$ cat config.mk
export PLATFORM = asap7
export DESIGN_NAME = pwm_multi
export DESIGN_NICKNAME = d
export VERILOG_FILES = /design/src/rtl/pwm_pkg.sv /design/src/rtl/pwm_channel.sv /design/src/rtl/pwm_multi.sv
export SDC_FILE = /design/constraint.sdc
export NUM_CORES = 1
export LEC_CHECK = 0
export ABC_AREA = 1
export BUFFER_PORTS_ARGS = -buffer_cell BUFx2_ASAP7_75t_R
export CORE_ASPECT_RATIO = 1.2
export CORE_MARGIN = 1.5
export CORE_UTILIZATION = 40
export CORNER = TC
export CTS_BUF_LIST = BUFx16f_ASAP7_75t_R
export DETAILED_ROUTE_END_ITERATION = 10
export PLACE_DENSITY = 0.61
export SKIP_CTS_REPAIR_TIMING = 1
export SLEW_MARGIN = 20
export SYNTH_ARGS = -nofsm -noshare
export SYNTH_HDL_FRONTEND = slang
export SYNTH_SLANG_ARGS = --single-unit
$ cat constraint.sdc
# times in ps, capacitances in fF
create_clock -name clk -period 290 [get_ports clk]
set_input_delay 14.5 -clock clk [delete_from_list [all_inputs] [get_ports clk]]
set_output_delay 14.5 -clock clk [all_outputs]
set_load 5 [all_outputs]
$ cat src/rtl/pwm_pkg.sv
// Shared constants and types for the multi-channel PWM generator.
// Latency: n/a (package only).
// Backpressure: n/a (package only).
package pwm_pkg;

    localparam int PWM_ADDR_PERIOD = 0;
    localparam int PWM_ADDR_CH0    = 1;

    // Period reset value is all ones; supports WIDTH up to PWM_MAX_WIDTH.
    localparam int                     PWM_MAX_WIDTH = 16;
    localparam logic [PWM_MAX_WIDTH-1:0] PWM_PER_RST = '1;

    // Counter direction, only meaningful for centre-aligned builds.
    typedef enum logic {
        DIR_UP   = 1'b0,
        DIR_DOWN = 1'b1
    } pwm_dir_e;

endpackage

$ cat src/rtl/pwm_channel.sv
// One PWM channel: double-buffered duty, comparator and registered output.
// Latency: cnt to pwm 1 cycle; duty write visible after the next commit.
// Backpressure: none; writes are single-cycle strobes always accepted.
module pwm_channel
    import pwm_pkg::*;
#(
    parameter int WIDTH = 11
) (
    input  logic             clk,
    input  logic             rst,
    input  logic             run,
    input  logic             en,
    input  logic             wr_hit,
    input  logic [WIDTH-1:0] wr_data,
    input  logic             commit,
    input  logic [WIDTH-1:0] cnt,
    output logic             pwm
);

    logic [WIDTH-1:0] duty_s_q, duty_s_d;
    logic [WIDTH-1:0] duty_a_q, duty_a_d;
    logic             pwm_q, pwm_d;

    // Shadow takes writes; active takes the pre-write shadow on commit.
    always_comb begin
        duty_s_d = duty_s_q;
        duty_a_d = duty_a_q;
        pwm_d    = 1'b0;
        if (wr_hit) begin
            duty_s_d = wr_data;
        end
        if (commit) begin
            duty_a_d = duty_s_q;
        end
        pwm_d = run & en & (cnt < duty_a_q);
    end

    // State registers, cleared asynchronously.
    always_ff @(posedge clk or negedge rst) begin
        if (!rst) begin
            duty_s_q <= '0;
            duty_a_q <= '0;
            pwm_q    <= 1'b0;
        end else begin
            duty_s_q <= duty_s_d;
            duty_a_q <= duty_a_d;
            pwm_q    <= pwm_d;
        end
    end

    assign pwm = pwm_q;

endmodule

$ cat src/rtl/pwm_multi.sv
// Multi-channel PWM: shared period counter, double-buffered period/duty, NUM_CH comparators.
// Latency: cnt to pwm_out/cyc_start 1 cycle; writes take effect at the next period boundary.
// Backpressure: none. Optional macro PWM_CENTER_ALIGN_EN selects up/down counting.
module pwm_multi
    import pwm_pkg::*;
#(
    parameter int WIDTH  = 11,
    parameter int NUM_CH = 4,
    parameter int AW     = 4
) (
    input  logic              clk,
    input  logic              rst,
    input  logic              run,
    input  logic              wr_en,
    input  logic [AW-1:0]     wr_addr,
    input  logic [WIDTH-1:0]  wr_data,
    input  logic [NUM_CH-1:0] ch_en,
    output logic [NUM_CH-1:0] pwm_out,
    output logic              cyc_start,
    output logic              upd_pending
);

    localparam logic [WIDTH-1:0] PER_RST = PWM_PER_RST[WIDTH-1:0];

    logic [WIDTH-1:0]  cnt_q, cnt_d;
    logic [WIDTH-1:0]  per_s_q, per_s_d;
    logic [WIDTH-1:0]  per_a_q, per_a_d;
    logic              pending_q, pending_d;
    logic              cyc_q, cyc_d;
    logic              commit;
    logic              wr_per;
    logic              wr_any;
    logic [NUM_CH-1:0] duty_wr;

    assign wr_per = wr_en && (wr_addr == AW'(PWM_ADDR_PERIOD));
    assign wr_any = wr_en && (wr_addr <= AW'(NUM_CH));

`ifdef PWM_CENTER_ALIGN_EN
    pwm_dir_e dir_q, dir_d;

    // Up/down counter; commit happens at the trough (cnt 0 while counting down).
    always_comb begin
        cnt_d  = cnt_q;
        dir_d  = dir_q;
        commit = 1'b0;
        if (!run) begin
            cnt_d  = '0;
            dir_d  = DIR_UP;
            commit = 1'b1;
        end else if (dir_q == DIR_UP) begin
            if (cnt_q >= per_a_q) begin
                dir_d = DIR_DOWN;
                cnt_d = (cnt_q == '0) ? '0 : cnt_q - 1'b1;
            end else begin
                cnt_d = cnt_q + 1'b1;
            end
        end else begin
            if (cnt_q == '0) begin
                commit = 1'b1;
                dir_d  = DIR_UP;
                // Next period starts climbing unless the committed period is zero.
                cnt_d  = (per_s_q == '0) ? '0 : WIDTH'(1);
            end else begin
                cnt_d = cnt_q - 1'b1;
            end
        end
    end

    // Direction register exists only in centre-aligned builds.
    always_ff @(posedge clk or negedge rst) begin
        if (!rst) begin
            dir_q <= DIR_UP;
        end else begin
            dir_q <= dir_d;
        end
    end
`else
    // Edge-aligned counter: 0..per_a inclusive, commit on the wrap edge.
    always_comb begin
        cnt_d  = cnt_q;
        commit = 1'b0;
        if (!run) begin
            cnt_d  = '0;
            commit = 1'b1;
        end else if (cnt_q == per_a_q) begin
            cnt_d  = '0;
            commit = 1'b1;
        end else begin
            cnt_d = cnt_q + 1'b1;
        end
    end
`endif

    // Period shadow/active, pending flag (a write outranks the commit clear) and cycle marker.
    always_comb begin
        per_s_d   = per_s_q;
        per_a_d   = per_a_q;
        pending_d = pending_q;
        cyc_d     = 1'b0;
        if (wr_per) begin
            per_s_d = wr_data;
        end
        if (commit) begin
            per_a_d   = per_s_q;
            pending_d = 1'b0;
        end
        if (wr_any) begin
            pending_d = 1'b1;
        end
        cyc_d = run && (cnt_q == '0);
    end

    // Top-level state registers, cleared asynchronously.
    always_ff @(posedge clk or negedge rst) begin
        if (!rst) begin
            cnt_q     <= '0;
            per_s_q   <= PER_RST;
            per_a_q   <= PER_RST;
            pending_q <= 1'b0;
            cyc_q     <= 1'b0;
        end else begin
            cnt_q     <= cnt_d;
            per_s_q   <= per_s_d;
            per_a_q   <= per_a_d;
            pending_q <= pending_d;
            cyc_q     <= cyc_d;
        end
    end

    for (genvar i = 0; i < NUM_CH; i++) begin : g_ch
        assign duty_wr[i] = wr_en && (wr_addr == AW'(PWM_ADDR_CH0 + i));

        pwm_channel #(
            .WIDTH (WIDTH)
        ) u_ch (
            .clk     (clk),
            .rst     (rst),
            .run     (run),
            .en      (ch_en[i]),
            .wr_hit  (duty_wr[i]),
            .wr_data (wr_data),
            .commit  (commit),
            .cnt     (cnt_q),
            .pwm     (pwm_out[i])
        );
    end

    assign cyc_start   = cyc_q;
    assign upd_pending = pending_q;

endmodule
==> results of run 1 <==
-- tightest hold or removal path: stages --
cell,delay [ps]
BUFx2_ASAP7_75t_R,17
BUFx2_ASAP7_75t_R,21
AO21x1_ASAP7_75t_R,21
-- flip-flops by register name (all words and copies together), names as in the netlist --
register            flops
g_ch.u_ch.duty_a_q     44
g_ch.u_ch.duty_s_q     44
cnt_q                  11
per_a_q                11
per_s_q                11
g_ch.u_ch.pwm           4
cyc_start               1
upd_pending             1
-- synth_stat cells, drive strengths merged --
master       n  area (um2)
INV        148        6.47
NAND2      140        15.9
DFFASRHQN  127        48.1
NOR2        94        8.22
OAI21       69        8.05
AO21        57        4.99
BUF         44        4.14
XOR2        23        3.75
XNOR2       18        2.92
AOI21       12        1.40
AOI22       12        1.75
AND3        11       0.962
NAND3        9        1.44
MAJ          7       0.919
AND2         5       0.437
AND4         4       0.408
AO22         4       0.525
NOR3         4       0.773
AND5         3       0.350
OA21         3       0.306
OR3          2       0.175
OA211        1       0.117
TIEHI        1      0.0437
-- metrics by stage --
step | worst slack [ps] | util | TNS, ps | instance area [um2]
after CTS | 4.12 | 0.473 | 0 | 130
final | 8.15 | 0.482 | 0 | 133
after floorplan | 6.53 | - | 0 | 118
after global placement | 0.701 | 0.449 | 0 | 124
after global routing | -2.79 | 0.482 | -9.44 | 133
after detailed placement | 3.27 | 0.449 | 0 | 124
-- how the worst max path moves through the flow --
| stage | slack, ps | startpoint | cells after the start | end |
|---|---|---|---|---|
| after detailed placement | 3 | per_a_q[6]$_DFFE_PN1P_ | 8 | g_ch[2].u_ch.duty_a_q[0]$_DFFE_PN0P_ |
| final | 8 | per_a_q[6]$_DFFE_PN1P_ | 8 | g_ch[2].u_ch.duty_a_q[0]$_DFFE_PN0P_ |
| after global routing | -3 | per_a_q[6]$_DFFE_PN1P_ | 9 | per_a_q[7]$_DFFE_PN1P_ |
| after floorplan | 7 | cnt_q[6]$_DFF_PN0_ | 10 | g_ch[0].u_ch.duty_a_q[4]$_DFFE_PN0P_ |
| after global placement | 0.7 | per_a_q[6]$_DFFE_PN1P_ | 8 | g_ch[2].u_ch.duty_a_q[0]$_DFFE_PN0P_ |
| after CTS | 4 | per_a_q[6]$_DFFE_PN1P_ | 8 | g_ch[2].u_ch.duty_a_q[2]$_DFFE_PN0P_ |
-- area by class of cell --
| class | count | share of cell area |
|---|---|---|
| clock inverter | 15 | 0.00889 |
| inverter | 148 | 0.0490 |
| timing repair buffer | 93 | 0.0649 |
| sequential | 127 | 0.362 |
| clock buffer | 17 | 0.0410 |
| multi-input combinational | 478 | 0.403 |
| tie | 127 | 0.0418 |
| tap | 134 | 0.0294 |
-- cell families after synthesis --
family | count (synthesis) | share of synthesized area
flops | 127 | 0.429
other cells | 1 | 0.000390
compound gates | 158 | 0.153
xor+xnor | 41 | 0.0594
fa+ha+maj | 7 | 0.00819
simple gates | 272 | 0.255
buf+inv | 192 | 0.0946
-- cell usage in the layout, fill, tap and decap left out, types with 5 or more instances in the layout --
cell type / n
INVx4_ASAP7_75t_R: 5
AOI21x1_ASAP7_75t_R: 12
BUFx6f_ASAP7_75t_R: 5
AND3x1_ASAP7_75t_R: 11
NAND3x1_ASAP7_75t_R: 8
BUFx3_ASAP7_75t_R: 32
DFFASRHQNx1_ASAP7_75t_R: 127
TIEHIx1_ASAP7_75t_R: 127
XOR2x2_ASAP7_75t_R: 19
XNOR2x2_ASAP7_75t_R: 16
BUFx16f_ASAP7_75t_R: 18
NAND2x1_ASAP7_75t_R: 78
AO21x1_ASAP7_75t_R: 57
BUFx2_ASAP7_75t_R: 50
INVx2_ASAP7_75t_R: 8
INVx1_ASAP7_75t_R: 146
OAI21x1_ASAP7_75t_R: 69
NOR2x1_ASAP7_75t_R: 94
NAND2x2_ASAP7_75t_R: 62
MAJx2_ASAP7_75t_R: 7
AND2x2_ASAP7_75t_R: 5
AOI22x1_ASAP7_75t_R: 12
-- power by group through the flow --
stage / clock, mW / combinational (mW) / sequential, mW
6_report: 0.681 / 0.475 / 0.618
3_3_place_gp: 0 / 0.463 / 0.625
2_1_floorplan: 0 / 0.404 / 0.619
3_5_place_dp: 0 / 0.466 / 0.626
4_1_cts: 0.689 / 0.468 / 0.619
5_1_grt: 0.706 / 0.504 / 0.624
-- routing by layer --
metal / part of all wire / vias to the layer above / wire length [um]
M7: 0 / - / 0
M6: 0 / 0 / 0
M5: 0.015 / 0 / 32
M4: 0.057 / 22 / 120
M3: 0.53 / 251 / 1110
M2: 0.40 / 3935 / 829
M1: - / 2686 / -
==> impl_metrics.sql, run 1 <==
INSERT INTO impl_metrics (metric_group, metric, value, unit) VALUES
('logic_synthesis', 'synthCells', '798', ''),
('route', 'vias', '6894', ''),
('clocking', 'clockRootBuffer', 'BUFx16f_ASAP7_75t_R', ''),
('global_routing', 'grtUsageTotal', '0.0663', ''),
('clocking', 'clock_sinks', '127', ''),
('worst_setup_path', 'crit_path_frequent_cell', 'NAND2x2_ASAP7_75t_R', ''),
('pwr', 'share_seq_of_total_power', '0.348', ''),
('place', 'dp.cells', '1081', ''),
('worst_setup_path', 'crit_path_end_kind', 'flip-flop', ''),
('logic_synthesis', 'syn_avg_cell_area', '0.141', 'um2'),
('worst_setup_path', 'worstPathCellList', 'XOR2x2, NOR2x1, NAND2x2, BUFx3, NOR3x2, BUFx12f, OAI21x1, NAND2x2', ''),
('route', 'vias_per_cell', '6.05', ''),
('global_routing', 'grtUsagem2', '0.146', ''),
('pwr', 'finalPower', '1.77', 'mW'),
('logic_synthesis', 'postSynthRegisterBits', '127', ''),
('route', 'wl_per_cell', '1.84', 'um'),
('place', 'buffers_added_on_ports', '28', ''),
('worst_setup_path', 'critPathArrivalTime', '319', 'ps'),
('logic_synthesis', 'syn_area', '112', 'um2'),
('hold_path', 'timing.hold.worst.start', 'wr_data[7]', ''),
('timing', 'final-hold-violation-count', '0', ''),
('clocking', 'clock_tree_from_tritoncts', 'built', ''),
('clocking', 'cts_max_path_bufs', '2', ''),
('logic_synthesis', 'synth.distinct_cells', '30', ''),
('place', 'hpwl', '1510', 'um'),
('clocking', 'clkTransAtPathRegs', '11', 'ps'),
('hold_path', 'min-delay-path-class', 'input pin to flip-flop', ''),
('final_layout', 'antenna-diode-count', '0', ''),
('floorplan', 'die_x', '18.3', 'um'),
('worst_setup_path', 'crit_path_top_delay_cell', 'DFFASRHQNx1_ASAP7_75t_R', ''),
('final_layout', 'design.final.nets', '1015', ''),
('clocking', 'insertion_delay_to_the_later_sink_of_the_worst_skew_pair', '61', 'ps'),
('timing', 'highest_achievable_clock_rate', '3.55', 'GHz'),
('hold_path', 'worst_hold_path.endpoint', 'g_ch[0].u_ch.duty_s_q[7]$_DFFE_PN0P_', ''),
('pwr', 'pwr-share-clk', '0.384', ''),
('worst_setup_path', 'critPathTopFamily', 'simple AND/OR/NAND/NOR gates', ''),
('worst_setup_path', 'critical_path.max_stage_delay', '67', 'ps'),
('timing', 'setup_violation_total_in_the_final_timing_report', '0', ''),
('global_routing', 'wire_length_of_the_first_global_routing_pass', '3290', 'um'),
('worst_setup_path', 'critical_path.n_buffers_inverters', '2', ''),
('clocking', 'cts_buffers', '17', ''),
('route', 'detail_route.iter0.violations', '101', ''),
('worst_setup_path', 'depth_of_the_worst_register_to_register_path', '8', ''),
('worst_setup_path', 'start_to_end_type_of_the_worst_setup_path', 'flip-flop to flip-flop', ''),
('pwr', 'combPwrFrac', '0.268', ''),
('worst_setup_path', 'reg2reg_to', 'g_ch[2].u_ch.duty_a_q[0]$_DFFE_PN0P_', ''),
('global_routing', 'global_route.usage.m3', '0.142', ''),
('run_status', 'outcome', 'finished, final reports clean', ''),
('final_layout', 'multiInputGateArea', '53.5', 'um2'),
('timing', 'finalCritPeriodShare', '0.972', ''),
('run', 'maximum_capacitance_violations', '0', ''),
('clocking', 'htreeDepth', '4', ''),
('pwr', 'vdd_ir_drop_max', '6.68', 'mV'),
('worst_setup_path', 'crit_path_max_fanout', '28', ''),
('global_routing', 'number_of_global_route_vias_before_repair', '6254', ''),
('timing', 'fin_crit', '282', 'ps'),
('place', 'routability_driven_placement_congestion_ratio', '0.564', ''),
('hold_path', 'worst_hold_path.num_cells', '3', ''),
('floorplan', 'placeableCoreArea', '275', 'um2'),
('timing', 'drv_slew', '0', ''),
('floorplan', 'std_cell_rows', '67', ''),
('global_routing', 'grt-busiest-layer', 'M2', ''),
('worst_setup_path', 'setup.worst_path.start_class', 'flip-flop', ''),
('final_layout', 'final-seq-area', '48.1', 'um2'),
('worst_setup_path', 'ff2ff_setup_slack', '8', 'ps'),
('logic_synthesis', 'synth-warning-count', '1', ''),
('global_routing', 'pin_count_of_the_biggest_net_entering_global_routing', '56', ''),
('route', 'route.antenna.remaining_nets', '0', ''),
('pwr', 'cellLeakagePower', '89.4', 'nW'),
('final_layout', 'synthToLayoutAreaGrowth', '18.4', '%'),
('route', 'postRouteWirelength', '2090', 'um');
Note: power is estimated with default switching activity, not from simulation.
==> inputs of run 2 (changes only) <==
--- a/config.mk
+++ b/config.mk
@@ -13,9 +13,9 @@
 export CORNER = TC
 export CTS_BUF_LIST = BUFx16f_ASAP7_75t_R
 export DETAILED_ROUTE_END_ITERATION = 10
+export HOLD_SLACK_MARGIN = 12.0
 export PLACE_DENSITY = 0.61
 export SKIP_CTS_REPAIR_TIMING = 1
-export SLEW_MARGIN = 20
 export SYNTH_ARGS = -nofsm -noshare
 export SYNTH_HDL_FRONTEND = slang
 export SYNTH_SLANG_ARGS = --single-unit
==> run 2 against run 1 <==
Compared with the run above: critical path depth up 1; setup slack got worse by 3.3 ps; clock skew grew 0.49 ps; sequential power barely moved; largest power group unchanged; sequential share of layout area shrank 0.28 points; critical path type unchanged; clock power about the same.
==> impl_metrics.sql, run 2 (synthesized netlist as in run 1, its figures left out) <==
INSERT INTO impl_metrics (metric_group, metric, value, unit) VALUES
('worst_setup_path', 'crit_path_frequent_cell', 'NAND2x2_ASAP7_75t_R', ''),
('run', 'maximum_capacitance_violations', '0', ''),
('timing', 'highest_achievable_clock_rate', '3.51', 'GHz'),
('floorplan', 'ios', '29', ''),
('place', 'buffers_added_on_ports', '28', ''),
('place', 'place_area', '124', 'um2'),
('route', 'wl_m2', '829', 'um'),
('worst_setup_path', 'required', '326', 'ps'),
('place', 'hpwl', '1510', 'um'),
('final_layout', 'layout_commonest_cell', 'INVx1_ASAP7_75t_R', ''),
('worst_setup_path', 'critPathArrivalTime', '321', 'ps'),
('route', 'm3_routed_wl', '1130', 'um'),
('global_routing', 'number_of_global_route_vias_before_repair', '6254', ''),
('timing', 'worstMarginPinSlew', '154', 'ps'),
('hold_path', 'worst_hold_path.endpoint', 'g_ch[0].u_ch.pwm$_DFF_PN0_', ''),
('floorplan', 'placeableCoreArea', '275', 'um2'),
('pwr', 'finalPower', '1.78', 'mW'),
('route', 'postRouteWirelength', '2130', 'um'),
('floorplan', 'floorplan.initialDensity', '0.407', ''),
('clocking', 'clock_sinks', '127', ''),
('run_status', 'outcome', 'finished, final reports clean', ''),
('worst_setup_path', 'critPathLaunch', 'per_a_q[6]$_DFFE_PN1P_', ''),
('route', 'route.m4.wl', '131', 'um'),
('place', 'routability_driven_placement_congestion_ratio', '0.564', ''),
('timing', 'final-hold-violation-count', '0', ''),
('timing', 'drv_slew', '0', ''),
('worst_setup_path', 'crit_path_top_delay_cell', 'DFFASRHQNx1_ASAP7_75t_R', ''),
('clocking', 'insertion_delay_to_the_later_sink_of_the_worst_skew_pair', '63', 'ps'),
('route', 'drc_errors_left', '0', ''),
('route', 'top_layer_used', 'M5', ''),
('final_layout', 'reg.largest.list', 'g_ch.u_ch.duty_a_q x44, g_ch.u_ch.duty_s_q x44', ''),
('final_layout', 'post_route_cells_drive_above_1_share', '0.251', ''),
('pwr', 'power_per_cell_area', '13300', 'nW/um2'),
('worst_setup_path', 'crit_path_max_fanout', '9', ''),
('timing', 'worst_slew_margin_relative_to_its_limit', '0.518', ''),
('floorplan', 'die_h', '21.3', 'um'),
('route', 'wl_per_cell', '1.84', 'um'),
('timing', 'skew', '8.08', 'ps'),
('route', 'first_pass_iters', '4', ''),
('worst_setup_path', 'critPathTopFamily', 'simple AND/OR/NAND/NOR gates', ''),
('worst_setup_path', 'ff2ff_setup_slack', '5', 'ps'),
('clocking', 'cts_max_path_bufs', '2', ''),
('final_layout', 'postLayoutCellArea', '134', 'um2'),
('clocking', 'htreeDepth', '4', ''),
('clocking', 'clock_tree_from_tritoncts', 'built', ''),
('worst_setup_path', 'worst_r2r_startpoint', 'per_a_q[6]$_DFFE_PN1P_', ''),
('clocking', 'cts_buffers', '17', ''),
('hold_path', 'worst_hold_path.num_cells', '6', ''),
('route', 'vias', '6932', ''),
('worst_setup_path', 'critical_path.n_buffers_inverters', '2', ''),
('timing', 'fin_crit', '285', 'ps'),
('clocking', 'clkTransAtPathRegs', '11', 'ps'),
('global_routing', 'grtUsageTotal', '0.0663', ''),
('global_routing', 'grt-ovfl-total', '0', ''),
('clocking', 'clockRootBuffer', 'BUFx16f_ASAP7_75t_R', ''),
('hold_path', 'timing.hold.worst.start', 'ch_en[0]', ''),
('worst_setup_path', 'worstPathCellList', 'XOR2x2, NOR2x1, NAND2x2, NOR2x1, AOI21x1, BUFx6f, BUFx4f, NAND2x2, NAND2x2', ''),
('floorplan', 'dieArea', '390', 'um2'),
('pwr', 'vdd_ir_drop_max', '6.69', 'mV'),
('global_routing', 'wire_length_of_the_first_global_routing_pass', '3290', 'um'),
('floorplan', 'std_cell_rows', '67', ''),
('global_routing', 'pin_count_of_the_biggest_net_entering_global_routing', '56', ''),
('hold_path', 'min-delay-path-class', 'input pin to flip-flop', ''),
('route', 'detail_route.iter0.violations', '129', ''),
('worst_setup_path', 'crit_path_end_kind', 'flip-flop', ''),
('final_layout', 'antenna-diode-count', '0', ''),
('timing', 'post-route-worst-setup-slack', '4.88', 'ps'),
('worst_setup_path', 'start_to_end_type_of_the_worst_setup_path', 'flip-flop to flip-flop', ''),
('worst_setup_path', 'reg2reg_to', 'per_a_q[5]$_DFFE_PN1P_', ''),
('final_layout', 'synthToLayoutAreaGrowth', '19.4', '%'),
('pwr', 'cellLeakagePower', '90.4', 'nW'),
('worst_setup_path', 'critical_path.max_stage_delay', '69', 'ps'),
('worst_setup_path', 'depth_of_the_worst_register_to_register_path', '9', ''),
('route', 'route.antenna.remaining_nets', '0', ''),
('timing', 'finalCritPeriodShare', '0.983', ''),
('place', 'place_ws', '3.27', 'ps'),
('floorplan', 'die_x', '18.3', 'um'),
('final_layout', 'mostFrequentLayoutCells', 'INVx1_ASAP7_75t_R, DFFASRHQNx1_ASAP7_75t_R, TIEHIx1_ASAP7_75t_R', ''),
('final_layout', 'fin_util', '0.486', ''),
('route', 'vias_per_cell', '6.01', ''),
('final_layout', 'design.final.nets', '1029', ''),
('worst_setup_path', 'setup.worst_path.start_class', 'flip-flop', ''),
('timing', 'fin_worst_hold_slack', '11.0', 'ps'),
('timing', 'setup_violation_total_in_the_final_timing_report', '0', '');
run 2: cell count changes in the layout (fill, tap and decap cells not counted):
cell / previous run / this run
BUFx2_ASAP7_75t_R: 50 / 64
run 2: worst min-delay path: cells and delay by family:
family	cells	cell delay (ps)
AO/OA/AOI/OAI	3	31
AND/OR/NAND/NOR	2	21
buffers and inverters	1	15
run 2: how the worst max path moves through the flow:
| stage | endpoint | depth (start not counted) | slack (ps) |
|---|---|---|---|
| 6_report | per_a_q[5]$_DFFE_PN1P_ | 9 | 5 |
| 3_5_place_dp | g_ch[2].u_ch.duty_a_q[0]$_DFFE_PN0P_ | 8 | 3 |
| 2_1_floorplan | g_ch[0].u_ch.duty_a_q[4]$_DFFE_PN0P_ | 10 | 7 |
| 5_1_grt | per_a_q[3]$_DFFE_PN1P_ | 9 | -1 |
| 3_3_place_gp | g_ch[2].u_ch.duty_a_q[0]$_DFFE_PN0P_ | 8 | 0.7 |
| 4_1_cts | g_ch[2].u_ch.duty_a_q[2]$_DFFE_PN0P_ | 8 | 4 |
run 2: area by class of cell:
type	instances	area (um2)
clock buffer	17	5.45
clock inverter	15	1.18
fill	1467	142
inverter	148	6.50
multi-input combinational	478	53.5
sequential	127	48.1
tap	134	3.91
tie	127	5.55
timing repair buffer	107	9.64
run 2: power breakdown:
group / internal, mW / leakage (nW) / switching, mW / total [mW]
clock: 0.420 / 10.0 / 0.262 / 0.681
sequential: 0.551 / 21.3 / 0.0670 / 0.618
combinational: 0.209 / 59.1 / 0.271 / 0.480
total: 1.18 / 90.4 / 0.600 / 1.78
run 2: metal layers:
layer	up-vias	global-route usage
M4	25	0.0170
M3	253	0.142
M1	2714	-
M5	0	0.0158
M6	0	0
M7	-	0
M2	3940	0.146
run 2: stage by stage:
stage | setup TNS [ps] | cells
finish | 0 | 1153
global route | -3.74 | 1153
CTS | 0 | 1113
detailed placement | 0 | 1081
global placement | 0 | 1081
floorplan | 0 | 924
==> inputs of run 3 (changes only) <==
--- a/config.mk
+++ b/config.mk
@@ -11,7 +11,7 @@
 export CORE_MARGIN = 1.5
 export CORE_UTILIZATION = 40
 export CORNER = TC
-export CTS_BUF_LIST = BUFx16f_ASAP7_75t_R
+export CTS_BUF_LIST = BUFx8_ASAP7_75t_R BUFx16f_ASAP7_75t_R
 export DETAILED_ROUTE_END_ITERATION = 10
 export HOLD_SLACK_MARGIN = 12.0
 export PLACE_DENSITY = 0.61
==> run 3 against run 2 <==
Compared with the run above: non-clock buffer count up 29; clock skew rose by 4.0 ps; first-iteration DRC count down 1.6%; utilization is 0.77 points higher; largest cell class unchanged; routed wire length rose by 0.28%; maximum frequency is 1.2% higher; via count grew 0.40%; design area up 1.6%; clock power hardly changed; critical endpoint is now per_a_q[7]$_DFFE_PN1P_; sequential share of layout area down 0.56 points; global-route usage hardly changed; setup slack gained 3.4 ps.
==> impl_metrics.sql, run 3 (synthesized netlist as in run 1, its figures left out) <==
INSERT INTO impl_metrics (metric_group, metric, value, unit) VALUES
('clocking', 'cts_max_path_bufs', '2', ''),
('route', 'route.antenna.remaining_nets', '0', ''),
('clocking', 'cts_buffers', '17', ''),
('pwr', 'vdd_ir_drop_max', '5.78', 'mV'),
('pwr', 'cellLeakagePower', '92.4', 'nW'),
('clocking', 'clkTransAtPathRegs', '12', 'ps'),
('clocking', 'clock_sinks', '127', ''),
('final_layout', 'final_cell_count_no_fill', '1182', ''),
('worst_setup_path', 'setup.worst_path.start_class', 'flip-flop', ''),
('global_routing', 'wire_length_of_the_first_global_routing_pass', '3290', 'um'),
('route', 'wl_m2', '854', 'um'),
('floorplan', 'die_x', '18.3', 'um'),
('final_layout', 'layout_commonest_cell', 'INVx1_ASAP7_75t_R', ''),
('floorplan', 'std_cell_rows', '67', ''),
('timing', 'drv_slew', '0', ''),
('route', 'detail_route.iter0.violations', '127', ''),
('route', 'm3_routed_wl', '1150', 'um'),
('final_layout', 'post_route_cells_drive_above_1_share', '0.272', ''),
('final_layout', 'mostFrequentLayoutCells', 'INVx1_ASAP7_75t_R, DFFASRHQNx1_ASAP7_75t_R, TIEHIx1_ASAP7_75t_R', ''),
('hold_path', 'min-delay-path-class', 'input pin to async pin', ''),
('route', 'vias_per_cell', '5.89', ''),
('floorplan', 'placeableCoreArea', '275', 'um2'),
('place', 'routability_driven_placement_congestion_ratio', '0.564', ''),
('timing', 'fin_crit', '282', 'ps'),
('global_routing', 'pin_count_of_the_biggest_net_entering_global_routing', '56', ''),
('clocking', 'htreeDepth', '4', ''),
('worst_setup_path', 'crit_path_max_fanout', '11', ''),
('final_layout', 'synthToLayoutAreaGrowth', '21.2', '%'),
('timing', 'setup_repair_after_global_routing_missed_its_margin', 'false', ''),
('worst_setup_path', 'depth_of_the_worst_register_to_register_path', '8', ''),
('worst_setup_path', 'crit_path_end_kind', 'flip-flop', ''),
('timing', 'final-hold-violation-count', '0', ''),
('final_layout', 'design.final.nets', '1058', ''),
('timing', 'skew', '12.1', 'ps'),
('worst_setup_path', 'required', '343', 'ps'),
('floorplan', 'floorplan.initialDensity', '0.407', ''),
('place', 'place_area', '124', 'um2'),
('worst_setup_path', 'worst_r2r_startpoint', 'cnt_q[4]$_DFF_PN0_', ''),
('timing', 'finalCritPeriodShare', '0.971', ''),
('route', 'drc_errors_left', '0', ''),
('final_layout', 'multiInputGateArea', '53.5', 'um2'),
('global_routing', 'grtUsageTotal', '0.0663', ''),
('place', 'hpwl', '1510', 'um'),
('final_layout', 'reg.largest.list', 'g_ch.u_ch.duty_a_q x44, g_ch.u_ch.duty_s_q x44', ''),
('final_layout', 'antenna-diode-count', '0', ''),
('worst_setup_path', 'ff2ff_setup_slack', '8', 'ps'),
('worst_setup_path', 'critPathArrivalTime', '334', 'ps'),
('route', 'postRouteWirelength', '2130', 'um'),
('pwr', 'finalPower', '1.79', 'mW'),
('timing', 'worstMarginPinSlew', '193', 'ps'),
('floorplan', 'die_h', '21.3', 'um'),
('final_layout', 'final-seq-area', '48.1', 'um2'),
('worst_setup_path', 'reg2reg_to', 'per_a_q[7]$_DFFE_PN1P_', ''),
('clocking', 'clockRootBuffer', 'BUFx8_ASAP7_75t_R', ''),
('timing', 'total_negative_slack', '0', 'ps'),
('floorplan', 'dieArea', '390', 'um2'),
('timing', 'worst_slew_margin_relative_to_its_limit', '0.396', ''),
('pwr', 'power_per_cell_area', '13200', 'nW/um2'),
('global_routing', 'grt-ovfl-total', '0', ''),
('final_layout', 'fillerInstances', '1476', ''),
('worst_setup_path', 'start_to_end_type_of_the_worst_setup_path', 'flip-flop to flip-flop', ''),
('place', 'buffers_added_on_ports', '28', ''),
('final_layout', 'postLayoutCellArea', '136', 'um2'),
('run_status', 'outcome', 'finished, final reports clean', ''),
('place', 'dp.cells', '1081', ''),
('timing', 'setup_violation_total_in_the_final_timing_report', '0', ''),
('timing', 'highest_achievable_clock_rate', '3.55', 'GHz'),
('clocking', 'insertion_delay_to_the_later_sink_of_the_worst_skew_pair', '82', 'ps'),
('global_routing', 'number_of_global_route_vias_before_repair', '6258', ''),
('route', 'wl_per_cell', '1.80', 'um'),
('route', 'vias', '6960', ''),
('run', 'maximum_capacitance_violations', '0', ''),
('route', 'route.m4.wl', '101', 'um'),
('route', 'first_pass_iters', '4', ''),
('floorplan', 'ios', '29', ''),
('clocking', 'clock_tree_from_tritoncts', 'built', '');
-- run 3: how the worst max path moves through the flow --
stage | from | endpoint | slack, ps
after floorplan | cnt_q[6]$_DFF_PN0_ | g_ch[0].u_ch.duty_a_q[4]$_DFFE_PN0P_ | 7
after global placement | per_a_q[6]$_DFFE_PN1P_ | g_ch[2].u_ch.duty_a_q[0]$_DFFE_PN0P_ | 0.7
after detailed placement | per_a_q[6]$_DFFE_PN1P_ | g_ch[2].u_ch.duty_a_q[0]$_DFFE_PN0P_ | 3
after CTS | per_a_q[6]$_DFFE_PN1P_ | g_ch[2].u_ch.duty_a_q[2]$_DFFE_PN0P_ | 4
after global routing | per_a_q[6]$_DFFE_PN1P_ | g_ch[2].u_ch.duty_a_q[6]$_DFFE_PN0P_ | 0.2
final | cnt_q[4]$_DFF_PN0_ | per_a_q[7]$_DFFE_PN1P_ | 8
-- run 3: power by group --
group	total [mW]	switching [mW]	internal, mW
clock network	0.681	0.261	0.420
logic	0.494	0.275	0.220
registers	0.617	0.0671	0.550
-- run 3: layout make-up --
cell class / instances / share of cell area
well taps: 134 / 0.0287
tie cells: 127 / 0.0409
inverters: 148 / 0.0478
multi-input cells: 478 / 0.393
flip-flops and latches: 127 / 0.354
clock inverters: 14 / 0.00826
clock buffers: 18 / 0.0403
repair buffers: 136 / 0.0866
-- run 3: metrics by stage --
step / hold slack [ps] / setup WS, ps / utilization
detailed placement: 40.1 / 3.27 / 0.449
floorplan: -12.2 / 6.53 / -
global placement: 40.9 / 0.701 / 0.449
CTS: -43.2 / 3.60 / 0.473
global route: 12.6 / 0.192 / 0.494
finish: 11.4 / 8.31 / 0.494
-- run 3: layer usage --
layer,track usage,part of all wire,vias to the layer above
M3,0.142,0.54,228
M5,0.0146,0.012,0
M6,0,0,0
M1,-,-,2771
M7,0,0,-
M4,0.0185,0.047,20
M2,0.146,0.40,3941
-- run 3: critical path: stages (launching register included) --
cell	delay, ps
DFFASRHQNx1_ASAP7_75t_R	66
XOR2x1_ASAP7_75t_R	34
NOR2x1_ASAP7_75t_R	19
NAND2x2_ASAP7_75t_R	12
BUFx3_ASAP7_75t_R	22
NOR3x2_ASAP7_75t_R	19
BUFx3_ASAP7_75t_R	37
OAI21x1_ASAP7_75t_R	21
NAND2x2_ASAP7_75t_R	18
